$ cat src/rtl/ifu_fetch_if.sv
`default_nettype none
// ============================================================================
//  Module      : ifu_fetch_if
//  Description : Bundle of the fetch-stage buses. It carries the instruction
//                memory read port, the redirect port and the decode-side
//                output handshake.
//  Modports    : master - the fetch stage (drives imem_req/addr and out_*)
//                slave  - the environment (memory, branch unit, decode)
//  Parameters  : PC_W (PC width), INSTR_W (instruction width)
//  Revision    : 1.0  initial release
// ============================================================================
interface ifu_fetch_if #(
    parameter int PC_W    = 8,
    parameter int INSTR_W = 16
);
    logic               imem_req;
    logic [PC_W-1:0]    imem_addr;
    logic               imem_rvalid;
    logic [INSTR_W-1:0] imem_rdata;
    logic               redirect_valid;
    logic [PC_W-1:0]    redirect_pc;
    logic               out_valid;
    logic               out_ready;
    logic [INSTR_W-1:0] out_instr;
    logic [PC_W-1:0]    out_pc;
    logic [5:0]         out_opcode;

    modport master (
        output imem_req, imem_addr, out_valid, out_instr, out_pc, out_opcode,
        input  imem_rvalid, imem_rdata, redirect_valid, redirect_pc, out_ready
    );

    modport slave (
        input  imem_req, imem_addr, out_valid, out_instr, out_pc, out_opcode,
        output imem_rvalid, imem_rdata, redirect_valid, redirect_pc, out_ready
    );
endinterface
`default_nettype wire

$ cat src/rtl/ifu_fetch.sv
`default_nettype none
// ============================================================================
//  Module      : ifu_fetch
//  Description : Instruction fetch stage. Owns the word-addressed PC, keeps at
//                most one instruction-memory read outstanding, buffers
//                returned words in a 2-entry queue and presents the head word
//                with its PC and 6-bit opcode to decode. A redirect flushes
//                the queue and drops any in-flight response.
//  Ports       : clk    - clock, rising edge
//                rst_n  - asynchronous active-low reset
//                bus    - ifu_fetch_if.master (imem read port, redirect port,
//                         decode output handshake)
//  Config      : IFU_HALT_EN - when defined, a kept word with opcode 6'b111111
//                stops fetching (HALTED) until a redirect or reset.
//  Revision    : 1.0  initial release
// ============================================================================
module ifu_fetch #(
    parameter int              PC_W     = 8,
    parameter int              INSTR_W  = 16,
    parameter logic [PC_W-1:0] RESET_PC = '0
) (
    input  wire logic    clk,
    input  wire logic    rst_n,
    ifu_fetch_if.master  bus
);

`ifdef IFU_HALT_EN
    typedef enum logic [1:0] {
        S_IDLE    = 2'd0,
        S_WAIT    = 2'd1,
        S_DISCARD = 2'd2,
        S_HALTED  = 2'd3
    } state_t;
    localparam logic [5:0] C_HALT_OPC = 6'b111111;
`else
    typedef enum logic [1:0] {
        S_IDLE    = 2'd0,
        S_WAIT    = 2'd1,
        S_DISCARD = 2'd2
    } state_t;
`endif

    state_t             r_state;
    logic [PC_W-1:0]    r_pc;
    logic [PC_W-1:0]    r_req_addr;     // address of the outstanding read
    logic [PC_W-1:0]    r_q_pc   [0:1]; // slot 0 is always the head
    logic [INSTR_W-1:0] r_q_data [0:1];
    logic [1:0]         r_count;

    logic               w_kept;
    logic               w_pop;
    logic [1:0]         w_occ_next;
    logic               w_halt_word;
    logic               w_issue_ok;
    logic               w_req;

    // A response is only kept while waiting on a live read and not redirected.
    assign w_kept     = bus.imem_rvalid && (r_state == S_WAIT) && !bus.redirect_valid;
    assign w_pop      = (r_count != 2'd0) && bus.out_ready && !bus.redirect_valid;
    assign w_occ_next = r_count + {1'b0, w_kept} - {1'b0, w_pop};

`ifdef IFU_HALT_EN
    assign w_halt_word = w_kept && (bus.imem_rdata[INSTR_W-1 -: 6] == C_HALT_OPC);
`else
    assign w_halt_word = 1'b0;
`endif

    // A new read may overlap the cycle in which the previous one returns.
    assign w_issue_ok = (r_state == S_IDLE) || ((r_state == S_WAIT) && bus.imem_rvalid);

    // Issue only if the word can be guaranteed a queue slot when it returns;
    // rst_n gates the request so nothing is issued while reset is held.
    assign w_req = rst_n && w_issue_ok && !bus.redirect_valid
                 && (w_occ_next <= 2'd1) && !w_halt_word;

    assign bus.imem_req   = w_req;
    assign bus.imem_addr  = r_pc;
    assign bus.out_valid  = (r_count != 2'd0);
    assign bus.out_instr  = r_q_data[0];
    assign bus.out_pc     = r_q_pc[0];
    assign bus.out_opcode = r_q_data[0][INSTR_W-1 -: 6];

    always_ff @(posedge clk or negedge rst_n) begin
        if (!rst_n) begin
            r_state     <= S_IDLE;
            r_pc        <= RESET_PC;
            r_req_addr  <= '0;
            r_q_pc[0]   <= '0;
            r_q_pc[1]   <= '0;
            r_q_data[0] <= '0;
            r_q_data[1] <= '0;
            r_count     <= 2'd0;
        end else if (bus.redirect_valid) begin
            r_pc    <= bus.redirect_pc;
            r_count <= 2'd0;
            // A read still in flight must be swallowed when it returns.
            if (((r_state == S_WAIT) || (r_state == S_DISCARD)) && !bus.imem_rvalid)
                r_state <= S_DISCARD;
            else
                r_state <= S_IDLE;
        end else begin
            if (w_req) begin
                r_pc       <= r_pc + PC_W'(1);
                r_req_addr <= r_pc;
            end

            case ({w_kept, w_pop})
                2'b10: begin
                    r_q_pc[r_count[0]]   <= r_req_addr;
                    r_q_data[r_count[0]] <= bus.imem_rdata;
                    r_count              <= r_count + 2'd1;
                end
                2'b01: begin
                    r_q_pc[0]   <= r_q_pc[1];
                    r_q_data[0] <= r_q_data[1];
                    r_count     <= r_count - 2'd1;
                end
                2'b11: begin
                    if (r_count == 2'd1) begin
                        r_q_pc[0]   <= r_req_addr;
                        r_q_data[0] <= bus.imem_rdata;
                    end else begin
                        r_q_pc[0]   <= r_q_pc[1];
                        r_q_data[0] <= r_q_data[1];
                        r_q_pc[1]   <= r_req_addr;
                        r_q_data[1] <= bus.imem_rdata;
                    end
                end
                default: ;
            endcase

            case (r_state)
                S_IDLE: begin
                    if (w_req) r_state <= S_WAIT;
                end
                S_WAIT: begin
                    if (bus.imem_rvalid) begin
`ifdef IFU_HALT_EN
                        if (w_halt_word)
                            r_state <= S_HALTED;
                        else
`endif
                        r_state <= w_req ? S_WAIT : S_IDLE;
                    end
                end
                S_DISCARD: begin
                    if (bus.imem_rvalid) r_state <= S_IDLE;
                end
`ifdef IFU_HALT_EN
                S_HALTED: r_state <= S_HALTED;
`endif
                default: r_state <= S_IDLE;
            endcase
        end
    end

endmodule
`default_nettype wire
$ cat src/flat_wrapper.sv
// flat-port wrapper written by rule: the top's interface ports become plain ports
module ifu_fetch_flat 
#(
    parameter int              PC_W     = 8,
    parameter int              INSTR_W  = 16,
    parameter logic [PC_W-1:0] RESET_PC = '0
)
  (clk, rst_n, bus_imem_req, bus_imem_addr, bus_out_valid, bus_out_instr, bus_out_pc, bus_out_opcode, bus_imem_rvalid, bus_imem_rdata, bus_redirect_valid, bus_redirect_pc, bus_out_ready);
  ifu_fetch_if #(.PC_W(PC_W), .INSTR_W(INSTR_W)) bus_i ();
  input  wire logic clk;
  input  wire logic rst_n;
  output wire logic [$bits(bus_i.imem_req)-1:0] bus_imem_req;
  output wire logic [$bits(bus_i.imem_addr)-1:0] bus_imem_addr;
  output wire logic [$bits(bus_i.out_valid)-1:0] bus_out_valid;
  output wire logic [$bits(bus_i.out_instr)-1:0] bus_out_instr;
  output wire logic [$bits(bus_i.out_pc)-1:0] bus_out_pc;
  output wire logic [$bits(bus_i.out_opcode)-1:0] bus_out_opcode;
  input wire logic [$bits(bus_i.imem_rvalid)-1:0] bus_imem_rvalid;
  input wire logic [$bits(bus_i.imem_rdata)-1:0] bus_imem_rdata;
  input wire logic [$bits(bus_i.redirect_valid)-1:0] bus_redirect_valid;
  input wire logic [$bits(bus_i.redirect_pc)-1:0] bus_redirect_pc;
  input wire logic [$bits(bus_i.out_ready)-1:0] bus_out_ready;
  assign bus_imem_req = bus_i.imem_req;
  assign bus_imem_addr = bus_i.imem_addr;
  assign bus_out_valid = bus_i.out_valid;
  assign bus_out_instr = bus_i.out_instr;
  assign bus_out_pc = bus_i.out_pc;
  assign bus_out_opcode = bus_i.out_opcode;
  assign bus_i.imem_rvalid = bus_imem_rvalid;
  assign bus_i.imem_rdata = bus_imem_rdata;
  assign bus_i.redirect_valid = bus_redirect_valid;
  assign bus_i.redirect_pc = bus_redirect_pc;
  assign bus_i.out_ready = bus_out_ready;
  ifu_fetch #(.PC_W(PC_W), .INSTR_W(INSTR_W), .RESET_PC(RESET_PC)) u_core (.clk(clk), .rst_n(rst_n), .bus(bus_i));
endmodule
$ cat config.mk
export PLATFORM = asap7
export DESIGN_NAME = ifu_fetch_flat
export DESIGN_NICKNAME = d
export VERILOG_FILES = /design/src/rtl/ifu_fetch_if.sv /design/src/rtl/ifu_fetch.sv /design/src/flat_wrapper.sv
export SDC_FILE = /design/constraint.sdc
export NUM_CORES = 1
export LEC_CHECK = 0
export ABC_AREA = 1
export BUFFER_PORTS_ARGS = -buffer_cell BUFx4_ASAP7_75t_R
export CORE_UTILIZATION = 25
export CORNER = TC
export DETAILED_ROUTE_END_ITERATION = 7
export SYNTH_ARGS = -nofsm -noshare
export SYNTH_HDL_FRONTEND = slang
export SYNTH_SLANG_ARGS = --single-unit
export TNS_END_PERCENT = 20
$ cat constraint.sdc
# times in ps, capacitances in fF
create_clock -name clk -period 400 [get_ports clk]
set_clock_uncertainty 5 [all_clocks]
set_input_delay 0 -clock clk [delete_from_list [all_inputs] [get_ports clk]]
set_output_delay 0 -clock clk [all_outputs]
set_load 1 [all_outputs]
**Word level (Yosys, flattened, before mapping)**

Index checks and enable logic that the tools add are counted.
Widths: inputs -> output; s select.

- Bits of input ports: 29
- Register bits after elaboration: 68

- Reductions and logical operators: 23
- Eq/ne operators: 10
- Multiplexer cells: 25
- Bitwise logic cells: 2
- $add $sub $neg: 5
- $lt $le $gt $ge: 3

Operators with widths:

| kind | count |
|---|---|
| $mux 16 | 3 |
| $pmux 16 s3 | 1 |
| $mux 8 | 5 |
| $bwmux 32 | 1 |
| $pmux 16 s2 | 1 |
| $pmux 8 s3 | 1 |
| $bwmux 16 | 1 |
| $demux 16 s1 | 1 |
| $pmux 8 s2 | 1 |
| $mux 2 | 6 |
| $logic_and 1x1->1 | 9 |
| $ne 3x3->1 const B | 3 |
| $add 8x1->8 const B | 1 |
| $demux 8 s1 | 1 |
| $eq 2x1->1 const B | 3 |
| $eq 2x2->1 const B | 3 |
| $pmux 2 s3 | 1 |
| $reduce_and 3->1 | 2 |
| $reduce_bool 2->1 | 3 |
| $reduce_bool 3->1 | 2 |
| $pmux 2 s2 | 1 |
| $reduce_and 2->1 | 2 |
| $add 2x1->2 | 1 |
| $add 2x1->2 const B | 1 |
| 12 further kinds | 14 |

**Longest topological paths before layout**

Gate-level depths: netlist of run 1.

- Depth in word-level cells: 11
- Mapped depth: 10
- Gate-level depth less buffers: 9

**Least setup slack after synthesis of run 1**

No wires, ideal clock.

- Kind: register to register
- Start point: reg u_core.r_count[1]
- End point: reg u_core.r_req_addr[0]
- Clock period less this slack: 286.7 ps
- Buffers on the path: 1
- Arrival: 253.5 ps
- Path slack: 113.3 ps
- Required time: 366.8 ps
- Cell stages (with the launch flop): 10
- Cell sequence: DFFASRHQNx1 -> INVx1 -> NAND2x1 -> NOR2x1 -> OAI21x1 -> AOI21x1 -> NAND2x2 -> BUFx6f -> NAND2x1 -> OAI21x1

- Cells in the longest elaborated chain, start to end: 7
- Elaborated cells on any way between the ends: 8
- Those cells by class: add/sub (2); order compare (1); reduce/logical (5)

RTL lines:

| what | line | RTL |
|---|---|---|
| start: declaration | ifu_fetch.sv:48 | `logic [1:0] r_count;` |
| start signal: assignment | ifu_fetch.sv:111 | `r_count <= r_count + 2'd1;` |
| start signal: assignment | ifu_fetch.sv:116 | `r_count <= r_count - 2'd1;` |
| branches (longest 3 deep; another with $add 2x1->2) | - |  |
| $sub 2x1->2 * | ifu_fetch.sv:60 | `assign w_occ_next = r_count + {1'b0, w_kept} - {1'b0, w_pop};` |
| $le 2x1->1 * | ifu_fetch.sv:74 | `&& (w_occ_next <= 2'd1) && !w_halt_word;` |
| $logic_and 1x1->1 * | ifu_fetch.sv:74 |  |
| $reduce_and 2->1 (no line) * | - |  |
| end signal: assignment | ifu_fetch.sv:104 | `r_req_addr <= r_pc;` |
| end: declaration | ifu_fetch.sv:45 | `logic [PC_W-1:0] r_req_addr;` |

Every way passes the cells marked *.
A chain may end at the register's enable or synchronous reset.

**Final worst setup path of run 1**

- Start point: reg u_core.r_count[0]
- End point: out bus_imem_req

- Cells in the longest elaborated chain, start to end: 6
- Elaborated cells on any way between the ends: 7
- Those cells by class: add/sub (2); order compare (1); reduce/logical (4)

RTL lines:

| what | line | RTL |
|---|---|---|
| branches (longest 3 deep; another with $add 2x1->2) | - |  |
| $sub 2x1->2 * | ifu_fetch.sv:60 |  |
| $le 2x1->1 * | ifu_fetch.sv:74 |  |
| $logic_and 1x1->1 * | ifu_fetch.sv:74 |  |
| end: declaration | flat_wrapper.sv:12 | `output wire logic [$bits(bus_i.imem_req)-1:0] bus_imem_req;` |

Marked as above.

==> out/qor.csv, run 1 <==
metric,value,unit
Worst Path Buf+Inv,2,
Nets,661,
max-slew violations,0,
Gate power share,0.417,
Max Cap Viol,0,
# DRC,0,
post-route design area,76.24,um2
Initial Util,0.2558,
Final Setup Violations,0,
io pins,69,
Final Hold Fails,0,
Slew @ Worst Pin,211.5,ps
crit path DAT,376,ps
dominant synthesized flop cell,DFFASRHQNx1,
1st-pass router iterations,3,
Reg power frac,0.413,
# diodes,0,
CTS tree,built,
layout cell share with drive strength beyond 1,0.3768,
hold crit path type,input pin to flop,
vias post-DR,3951,
vias in the first global route,3856,
total core area,232.7,um2
CP max FO,18,
clock share of power,0.170,
"flops & latches, synth",68,
M4 routed WL,88,um
power density cells,10350,mW/mm2
"FFs w/ async S/R, synth",1.000,
vias per cell,5.275,
RSZ-0062 raised after global routing,no,
Worst-Skew Late Latency,63,ps
outcome,finished clean,
Worst path max stage delay,97,ps
Max-slew headroom,0.3391,
Placed Area,68.19,um2
Sw Ratio,0.3166,
VDD IR max,3044,uV
port bufs,68,
Worst-path clk slew,22,ps
largest net degree at the start of global routing,69,
CP Capture Type,output pin,
total die area,303.8,um2
critical path's top delay family,simple AND/OR/NAND/NOR gates,
Mapped Avg Cell Area,0.1343,um2
GRT Residual Overflow,0,
CP Cell Sequence,"NAND2x1, NOR2x1, OAI21x1, AOI21x1, NAND2x2, INVx5, BUFx4",
CTS root buf,BUFx4,
clk sink count,68,
row count,56,
initial DRC count,51,
Die Width,17.43,um
DR top layer,M5,
Final Critical Period,380.9,ps
Fmax achieved,2.625,GHz
M3 wire length,484,um
routed wire length,1060,um
CP Launch Type,flop,
post-DP HPWL,720.6,um
Synth cell types,28,
Multi-input gate area,25.30,um2
Pint,539.3,uW
Yosys Warn Count,1,
Final Wtd Congestion,0.5208,
mapped cell area,59.52,um2
Total Routing Usage GR,0.04588,
Die Span Y,17.43,um
post-synthesis sequential area ratio,0.4331,
first-pass GRT wire length,1812,um
Reg area,25.78,um2
NetSw,249.9,uW
Mapped Cells,443,
H-tree depth,3,
CTS Buf Count,9,
clk buf depth,2,
Critical Path RT,395,ps
final worst-path cycle share,0.9523,
CP Class,flop to output pin,
P_leak,0.05526,uW
WL M2,457,um
Worst path slowest cell,DFFASRHQNx1,
fill cell count,1150,
synthesis-to-layout area growth,28.10,%
Post-Route Setup TNS,0,ps
"antenna viol nets, final",0,
wire per inst,1.415,um
-- state kept, by name, summed over array words and instances (netlist names) --
register	cells
u_core.bus.out_pc	8
u_core.bus.imem_addr	8
u_core.bus.out_instr	16
u_core.r_count	2
u_core.r_q_data	16
u_core.r_q_pc	8
u_core.r_req_addr	8
u_core.r_state	2
-- timing repair --
item / in CTS / in global routing
setup buffers: 0 / 0
hold endpoints to repair: 96 / 0
hold buffers: 88 / 0
gates resized for setup: 0 / 0
-- through the flow --
| stage | total power (uW) | hold slack (ps) | worst slack (ps) | cells | utilization |
|---|---|---|---|---|---|
| final | 789.2 | 5.422 | 19.09 | 749 | 0.3276 |
| after detailed placement | 642.7 | 29.03 | 75.22 | 645 | 0.2930 |
| after global routing | 826.9 | 0.9376 | 1.103 | 749 | 0.3276 |
| after floorplan | 575.6 | -26.16 | 113.3 | 510 | - |
| after CTS | 799.8 | 2.441 | 14.74 | 749 | 0.3276 |
| after global placement | 641.6 | 29.17 | 75.43 | 645 | 0.2930 |
-- tightest hold or removal path, stage by stage --
cell     delay, ps
BUFx2           15
BUFx4           24
BUFx2           17
AND2x2          18
AOI21x1          8
NAND2x1          7
-- path summary, 6_finish.rpt --
| check | from | end | slack, ps | depth (start not counted) |
|---|---|---|---|---|
| setup / recovery | u_core.r_count[0] | bus_imem_req | 19 | 7 |
| hold / removal | bus_redirect_pc[6] | u_core.bus.imem_addr[6] | 5 | 6 |
| setup reg to reg | u_core.r_state[0] | u_core.bus.out_instr[1] | 60 | 9 |
| hold reg to reg | u_core.bus.imem_addr[0] | u_core.r_req_addr[0] | 61 | 1 |
| max in group asynchronous | rst_n | u_core.r_q_data[8] | 334 | 3 |
| min in group asynchronous | rst_n | u_core.r_state[0] | 6 | 3 |
-- area by class of cell --
| cell class | count | share of cell area |
|---|---|---|
| Multi-Input combinational cell | 249 | 0.3318 |
| Sequential cell | 68 | 0.3381 |
| Tap cell | 112 | 0.04284 |
| Clock buffer | 15 | 0.02046 |
| Tie cell | 68 | 0.03901 |
| Clock inverter | 1 | 0.0009562 |
| Inverter | 76 | 0.04628 |
| Timing Repair Buffer | 160 | 0.1805 |
-- cell usage in the layout, fill, tap and decap left out, drive strengths merged --
master | Yosys | routed
OR4 | 2 | 2
INV | 76 | 77
AND2 | 33 | 33
NOR2 | 34 | 34
XOR2 | 5 | 5
NOR3 | 2 | 2
OAI21 | 7 | 7
DFFASRHQN | 68 | 68
AND3 | 3 | 3
OA21 | 10 | 10
AOI21 | 59 | 59
TIEHI | 1 | 68
NAND2 | 57 | 57
AO21 | 33 | 33
BUF | 49 | 175
NAND3 | 4 | 4
-- power by group through the flow --
stage	Combinational [uW]	Clock, uW	Sequential [uW]
3_5_place_dp	310	0	333
3_3_place_gp	309	0	332
2_1_floorplan	250	0	326
6_report	329	134	326
4_1_cts	334	139	327
5_1_grt	351	145	331
-- synth_stat cells (all sizes together), types with 2 or more instances --
cell type  count  area (um2)
BUF           49       4.870
DFFASRHQN     68       25.78
OAI21          7      0.8165
INV           76       3.528
NAND3          4      0.6415
AOI21         59       6.882
AND3           3      0.2624
NAND2         57       5.336
XOR2           5      0.8019
AO21          33       2.916
OR4            2      0.2041
AND2          33       2.945
NOR3           2      0.3208
OA21          10       1.021
NOR2          34       3.149
-- kinds of logic after synthesis --
logic type | synth area share
DFF | 0.4331
buffers and inverters | 0.1411
other | 0.0007349
AOI/OAI and AO/OA | 0.1955
and+or+nand+nor | 0.2161
xor gates and xnor gates | 0.01347
-- metal layers --
metal	global-route usage	vias to the layer above
M7	0	-
M6	0	0
M5	0.01243	0
M4	0.02120	30
M3	0.08575	163
M2	0.1063	2120
M1	-	1638
(Power assumes the default switching activity.)
==> run 2, diff against run 1 <==
CTS_BUF_LIST = BUFx8_ASAP7_75t_R   (was default)
==> run 2 against run 1 <==
Net effect: design area fell by 2.8%; register-to-register slack gained 16 ps; clock power rose by 24%; sequential share of layout area up 0.98 points; hold slack worse by 4.1 ps; wire length shrank 3.0%; via count decreased by 2.6%; sequential power about the same; non-clock buffer count is 37 lower; die area unchanged; setup slack gained 10 ps; power rose by 2.3%; highest routed layer unchanged.
==> out/qor.csv, run 2 (synthesized netlist as in run 1, its figures left out) <==
metric,value,unit,change
outcome,finished clean,,
# resized after CTS,0,,unchanged
io pins,69,,unchanged
final worst-path cycle share,0.9269,,-0.02535
vias in the first global route,3633,,-5.8%
CTS Buf Count,9,,unchanged
initial DRC count,54,,+5.9%
Initial Util,0.2558,,unchanged
layout cell share with drive strength beyond 1,0.3317,,-0.04510
first-pass GRT wire length,1743,um,-3.8%
clk sink count,68,,unchanged
crit path DAT,366,ps,-10 ps
most frequent cells in the layout,"75 x INVx1, 68 x BUFx4, 68 x DFFASRHQNx1, 68 x TIEHIx1, 59 x AOI21x1",,
Final Critical Period,370.8,ps,-10.14 ps
post-route design area,74.08,um2,-2.8%
1st-pass router iterations,3,,unchanged
hold crit path type,input pin to async pin,,
VDD IR max,3288,uV,+8.0%
max-slew violations,0,,unchanged
CTS root buf,BUFx8,,
port bufs,68,,unchanged
Die Width,17.43,um,unchanged
CP max FO,18,,unchanged
Max-slew headroom,0.3357,,-0.003396
WL M2,451,um,-1.3%
largest net degree at the start of global routing,69,,unchanged
Max Cap Viol,0,,unchanged
routed wire length,1028,um,-3.0%
row count,56,,unchanged
M3 wire length,456,um,-5.8%
CP Class,flop to output pin,,
Fmax achieved,2.697,GHz,+2.7%
Post-Route Setup TNS,0,ps,unchanged
RSZ-0062 raised after global routing,no,,
"Core Util, Final",0.3184,,-0.009274
# DRC,0,,unchanged
CTS tree,built,,
Die Span Y,17.43,um,unchanged
Final Wtd Congestion,0.5208,,unchanged
# diodes,0,,unchanged
post-DP HPWL,720.6,um,unchanged
Critical Path RT,395,ps,about the same
P_leak,0.05296,uW,-4.2%
CP Cell Sequence,"NAND2x1, NOR2x1, OAI21x1, AOI21x1, NAND2x2, INVx5, BUFx4",,
Final Hold Fails,0,,unchanged
vias per cell,5.406,,+2.5%
Nets,624,,-5.6%
Slew @ Worst Pin,212.6,ps,+1.087 ps
Worst-path clk slew,15,ps,-7 ps
CP Launch Type,flop,,
Final Setup Violations,0,,unchanged
Hold Buf Count CTS,51,,-42%
Post-CTS Setup Inserts,0,,unchanged
power density cells,10890,mW/mm2,+5.2%
M4 routed WL,88,um,unchanged
Total Routing Usage GR,0.04419,,-0.001691
GRT Residual Overflow,0,,unchanged
H-tree depth,3,,unchanged
Worst-Skew Late Latency,53,ps,-10 ps
"most common cell after layout, fill and taps aside",INVx1,,
Placed Area,68.19,um2,unchanged
synthesis-to-layout area growth,24.47,%,
total core area,232.7,um2,unchanged
Worst path max stage delay,95,ps,-2 ps
clk buf depth,2,,unchanged
"antenna viol nets, final",0,,unchanged
wire per inst,1.444,um,+2.0%
vias post-DR,3849,,-2.6%
Worst path slowest cell,DFFASRHQNx1,,
total die area,303.8,um2,unchanged
CP Capture Type,output pin,,
==> run 2: cell types whose count changed in the layout (fill, tap and decap cells not counted) <==
cell / previous run / this run
BUFx4: 77 / 68
INVx1: 71 / 75
BUFx8: 2 / 11
BUFx2: 92 / 51
==> run 2: path summary, 6_finish.rpt <==
kind                                         start                      end  slack (ps)  depth (start not counted)
max in group asynchronous                    rst_n       u_core.r_q_data[8]         339                          2
hold reg to reg            u_core.bus.imem_addr[0]     u_core.r_req_addr[0]          61                          1
hold / removal                               rst_n        u_core.r_state[0]           1                          2
min in group clk                bus_redirect_pc[7]  u_core.bus.imem_addr[7]           2                          5
setup reg to reg                 u_core.r_count[0]  u_core.bus.imem_addr[7]          76                          9
setup / recovery                 u_core.r_count[0]             bus_imem_req          29                          7
==> run 2: critical path: cells and delay by family, from the launching register on <==
family	cells	cell delay (ps)
AO/OA/AOI/OAI	2	33
AND/OR/NAND/NOR	3	116
flip-flops	1	95
buffers and inverters	2	61
==> run 2: layer usage <==
metal | vias up | GRT usage | part of all wire
M7 | - | 0 | 0
M6 | 0 | 0 | 0
M5 | 0 | 0.01324 | 0.030
M4 | 32 | 0.02171 | 0.086
M3 | 163 | 0.07921 | 0.44
M2 | 2090 | 0.1042 | 0.44
M1 | 1564 | - | -
==> run 2: layout make-up <==
cell class | instances | area [um2]
multi-input cells | 249 | 25.30
clock inverters | 5 | 0.2479
inverters | 76 | 3.528
well taps | 112 | 3.266
repair buffers | 123 | 11.07
tie cells | 68 | 2.974
fillers | 1126 | 158.6
clock buffers | 11 | 1.925
flip-flops and latches | 68 | 25.78
==> run 2: per-stage QoR <==
step                      hold slack [ps]  power [uW]  std cells  setup slack [ps]
after global placement              29.17       641.6        645             75.43
after CTS                          0.3216       817.9        712             27.42
final                               1.282       807.1        712             29.23
after detailed placement            29.03       642.7        645             75.22
after global routing               0.6716       843.9        712             15.61
after floorplan                    -26.16       575.6        510             113.3
==> run 2: report_power, final <==
part           total [uW]  switching (uW)  internal (uW)
clock                 166            70.4           95.4
combinational         314             138            176
sequential            327            41.2            286
==> run 3, diff against run 2 <==
CORE_UTILIZATION = 45   (was 25)
GPL_TIMING_DRIVEN = 0   (was default)
PLACE_DENSITY = 0.67   (was default)
==> run 3 against run 2 <==
Net effect: cell count grew 2.8%; sequential cell count did not move; via count grew 5.0%; critical endpoint unchanged; clock power rose by 5%; global-route usage up 3.2 points.
==> out/qor.csv, run 3 (synthesized netlist as in run 1, its figures left out) <==
metric,value,unit,change
Max-slew headroom,0.6452,,+0.3094
Multi-input gate area,25.30,um2,unchanged
vias post-DR,4041,,+5.0%
Die Span Y,13.50,um,-23%
power density cells,11080,mW/mm2,+1.7%
initial DRC count,54,,unchanged
io pins,69,,unchanged
Critical Path RT,395,ps,about the same
Nets,672,,+7.7%
R2R Setup Slk,98,ps,+22 ps
post-DP HPWL,742.2,um,+3.0%
"most common cell after layout, fill and taps aside",BUFx2,,
Max Cap Viol,0,,unchanged
Placed Area,71.73,um2,+5.2%
1st-pass router iterations,2,,-1
non-filler cells in the finished layout,732,,+2.8%
post-route design area,78.13,um2,+5.5%
layout cell share with drive strength beyond 1,0.3827,,+0.05105
clk buf depth,2,,unchanged
row count,42,,-25%
Die Width,13.50,um,-23%
largest net degree at the start of global routing,66,,-4.3%
Hold Startpoint,bus_redirect_pc[3],,
total core area,129.8,um2,-44%
CP Class,flop to output pin,,
Worst path max stage delay,77,ps,-18 ps
critical path's top delay family,buffers and inverters,,
Worst-Skew Late Latency,52,ps,about the same
CTS root buf,BUFx8,,
Final Critical Period,336.8,ps,-33.98 ps
synthesis-to-layout area growth,31.28,%,
routed wire length,1072,um,+4.3%
Final Wtd Congestion,0.5366,,+3.0%
first-pass GRT wire length,1792,um,+2.8%
vias per cell,5.520,,+2.1%
Final Power,865.7,uW,+7.3%
CTS tree,built,,
CP Launch Type,flop,,
Final Hold Fails,0,,unchanged
R2R depth,8,,-1
Post-Route Setup TNS,0,ps,unchanged
CP Cell Sequence,"INVx1, NAND2x1, NOR2x1, OAI21x1, AOI21x1, NAND2x2, INVx5, BUFx4",,
# DRC,0,,unchanged
Fmax achieved,2.969,GHz,+10%
VDD IR max,3108,uV,-5.5%
Final Setup Violations,0,,unchanged
H-tree depth,3,,unchanged
most frequent cells in the layout,"86 x BUFx2, 74 x INVx1, 68 x DFFASRHQNx1, 68 x TIEHIx1, 67 x BUFx4",,
Worst path slowest cell,DFFASRHQNx1,,
Worst Path Buf+Inv,3,,+1
worst hold path depth,5,,
CTS Buf Count,9,,unchanged
Reg area,25.78,um2,unchanged
Worst-path clk slew,14,ps,about the same
outcome,finished clean,,
clk sink count,68,,unchanged
vias in the first global route,3882,,+6.9%
Critical Path Sink,bus_imem_req,,
Total Routing Usage GR,0.07664,,+0.03245
Reg2Reg Launch Point,u_core.r_count[1],,
P_leak,0.06124,uW,+16%
# diodes,0,,unchanged
Initial Util,0.4585,,+0.2027
CP Capture Type,output pin,,
fill cell count,707,,-37%
final worst-path cycle share,0.8420,,-0.08494
port bufs,67,,-1.5%
total number of cells along the worst setup path,8,,+1
max-slew violations,0,,unchanged
worst r2r dst,u_core.r_req_addr[3],,
worst setup path start,u_core.r_count[1],,
total die area,182.3,um2,-40%
placed cells,661,,+2.5%
wire per inst,1.464,um,+1.4%
hold crit path type,input pin to flop,,
GRT Residual Overflow,0,,unchanged
"antenna viol nets, final",0,,unchanged
RSZ-0062 raised after global routing,no,,
Slew @ Worst Pin,113.5,ps,-99.02 ps
crit path DAT,332,ps,-34 ps
CP max FO,9,,-9
[run 3: cell types whose count changed in the layout (fill, tap and decap cells not counted), moves of 2 or more]
| cell | delta |
|---|---|
| BUFx2 | +35 |
| BUFx12f | +4 |
| BUFx6f | +4 |
| BUFx3 | +3 |
| BUFx4f | +2 |
| BUFx8 | +2 |
[run 3: area by class of cell]
cell class                      instances  share of cell area
Clock buffer                           12             0.02687
Multi-Input combinational cell        249              0.3238
Buffer                                 49             0.06233
Inverter                               76             0.04516
Tie cell                               68             0.03807
Tap cell                               84             0.03135
Sequential cell                        68              0.3299
Clock inverter                          4            0.002426
Timing Repair Buffer                  122              0.1401
[run 3: what timing repair did]
item | in CTS | in global routing
setup buffers | 0 | 0
endpoints found under the hold margin | 112 | 1
hold buffers | 54 | 1
[run 3: how the worst min path moves through the flow]
stage | endpoint | slack, ps
6_report | u_core.bus.imem_addr[3] | 2
5_1_grt | u_core.bus.imem_addr[3] | 0.9
4_1_cts | u_core.bus.imem_addr[4] | 0.1
3_5_place_dp | u_core.r_state[1] | 22
3_3_place_gp | u_core.r_state[1] | 22
2_1_floorplan | u_core.bus.imem_addr[0] | -26
[run 3: layer usage]
layer | track usage | routed length, um | up-vias
M4 | 0.02385 | 89 | 34
M6 | 0 | 0 | 0
M5 | 0.03001 | 35 | 0
M1 | - | - | 1660
M3 | 0.1543 | 515 | 170
M7 | 0 | 0 | -
M2 | 0.1682 | 431 | 2177
[run 3: tightest hold or removal path, stage by stage]
cell and delay, ps:
BUFx2 15, BUFx4 23, AND2x2 19, AOI21x1 8, NAND2x1 7
[run 3: through the flow]
step           hold WS (ps)  worst slack (ps)  utilization
2_1_floorplan        -26.16             113.3            -
4_1_cts              0.1414             62.10       0.6013
6_report              1.709             63.21       0.6019
3_3_place_gp          21.55             94.90       0.5526
3_5_place_dp          22.11             93.47       0.5526
5_1_grt              0.8991             49.61       0.6019
[run 3: where the power goes]
part	switching (uW)	internal (uW)
logic	150	216
clock network	70.9	103
registers	40.4	286
total	261	605
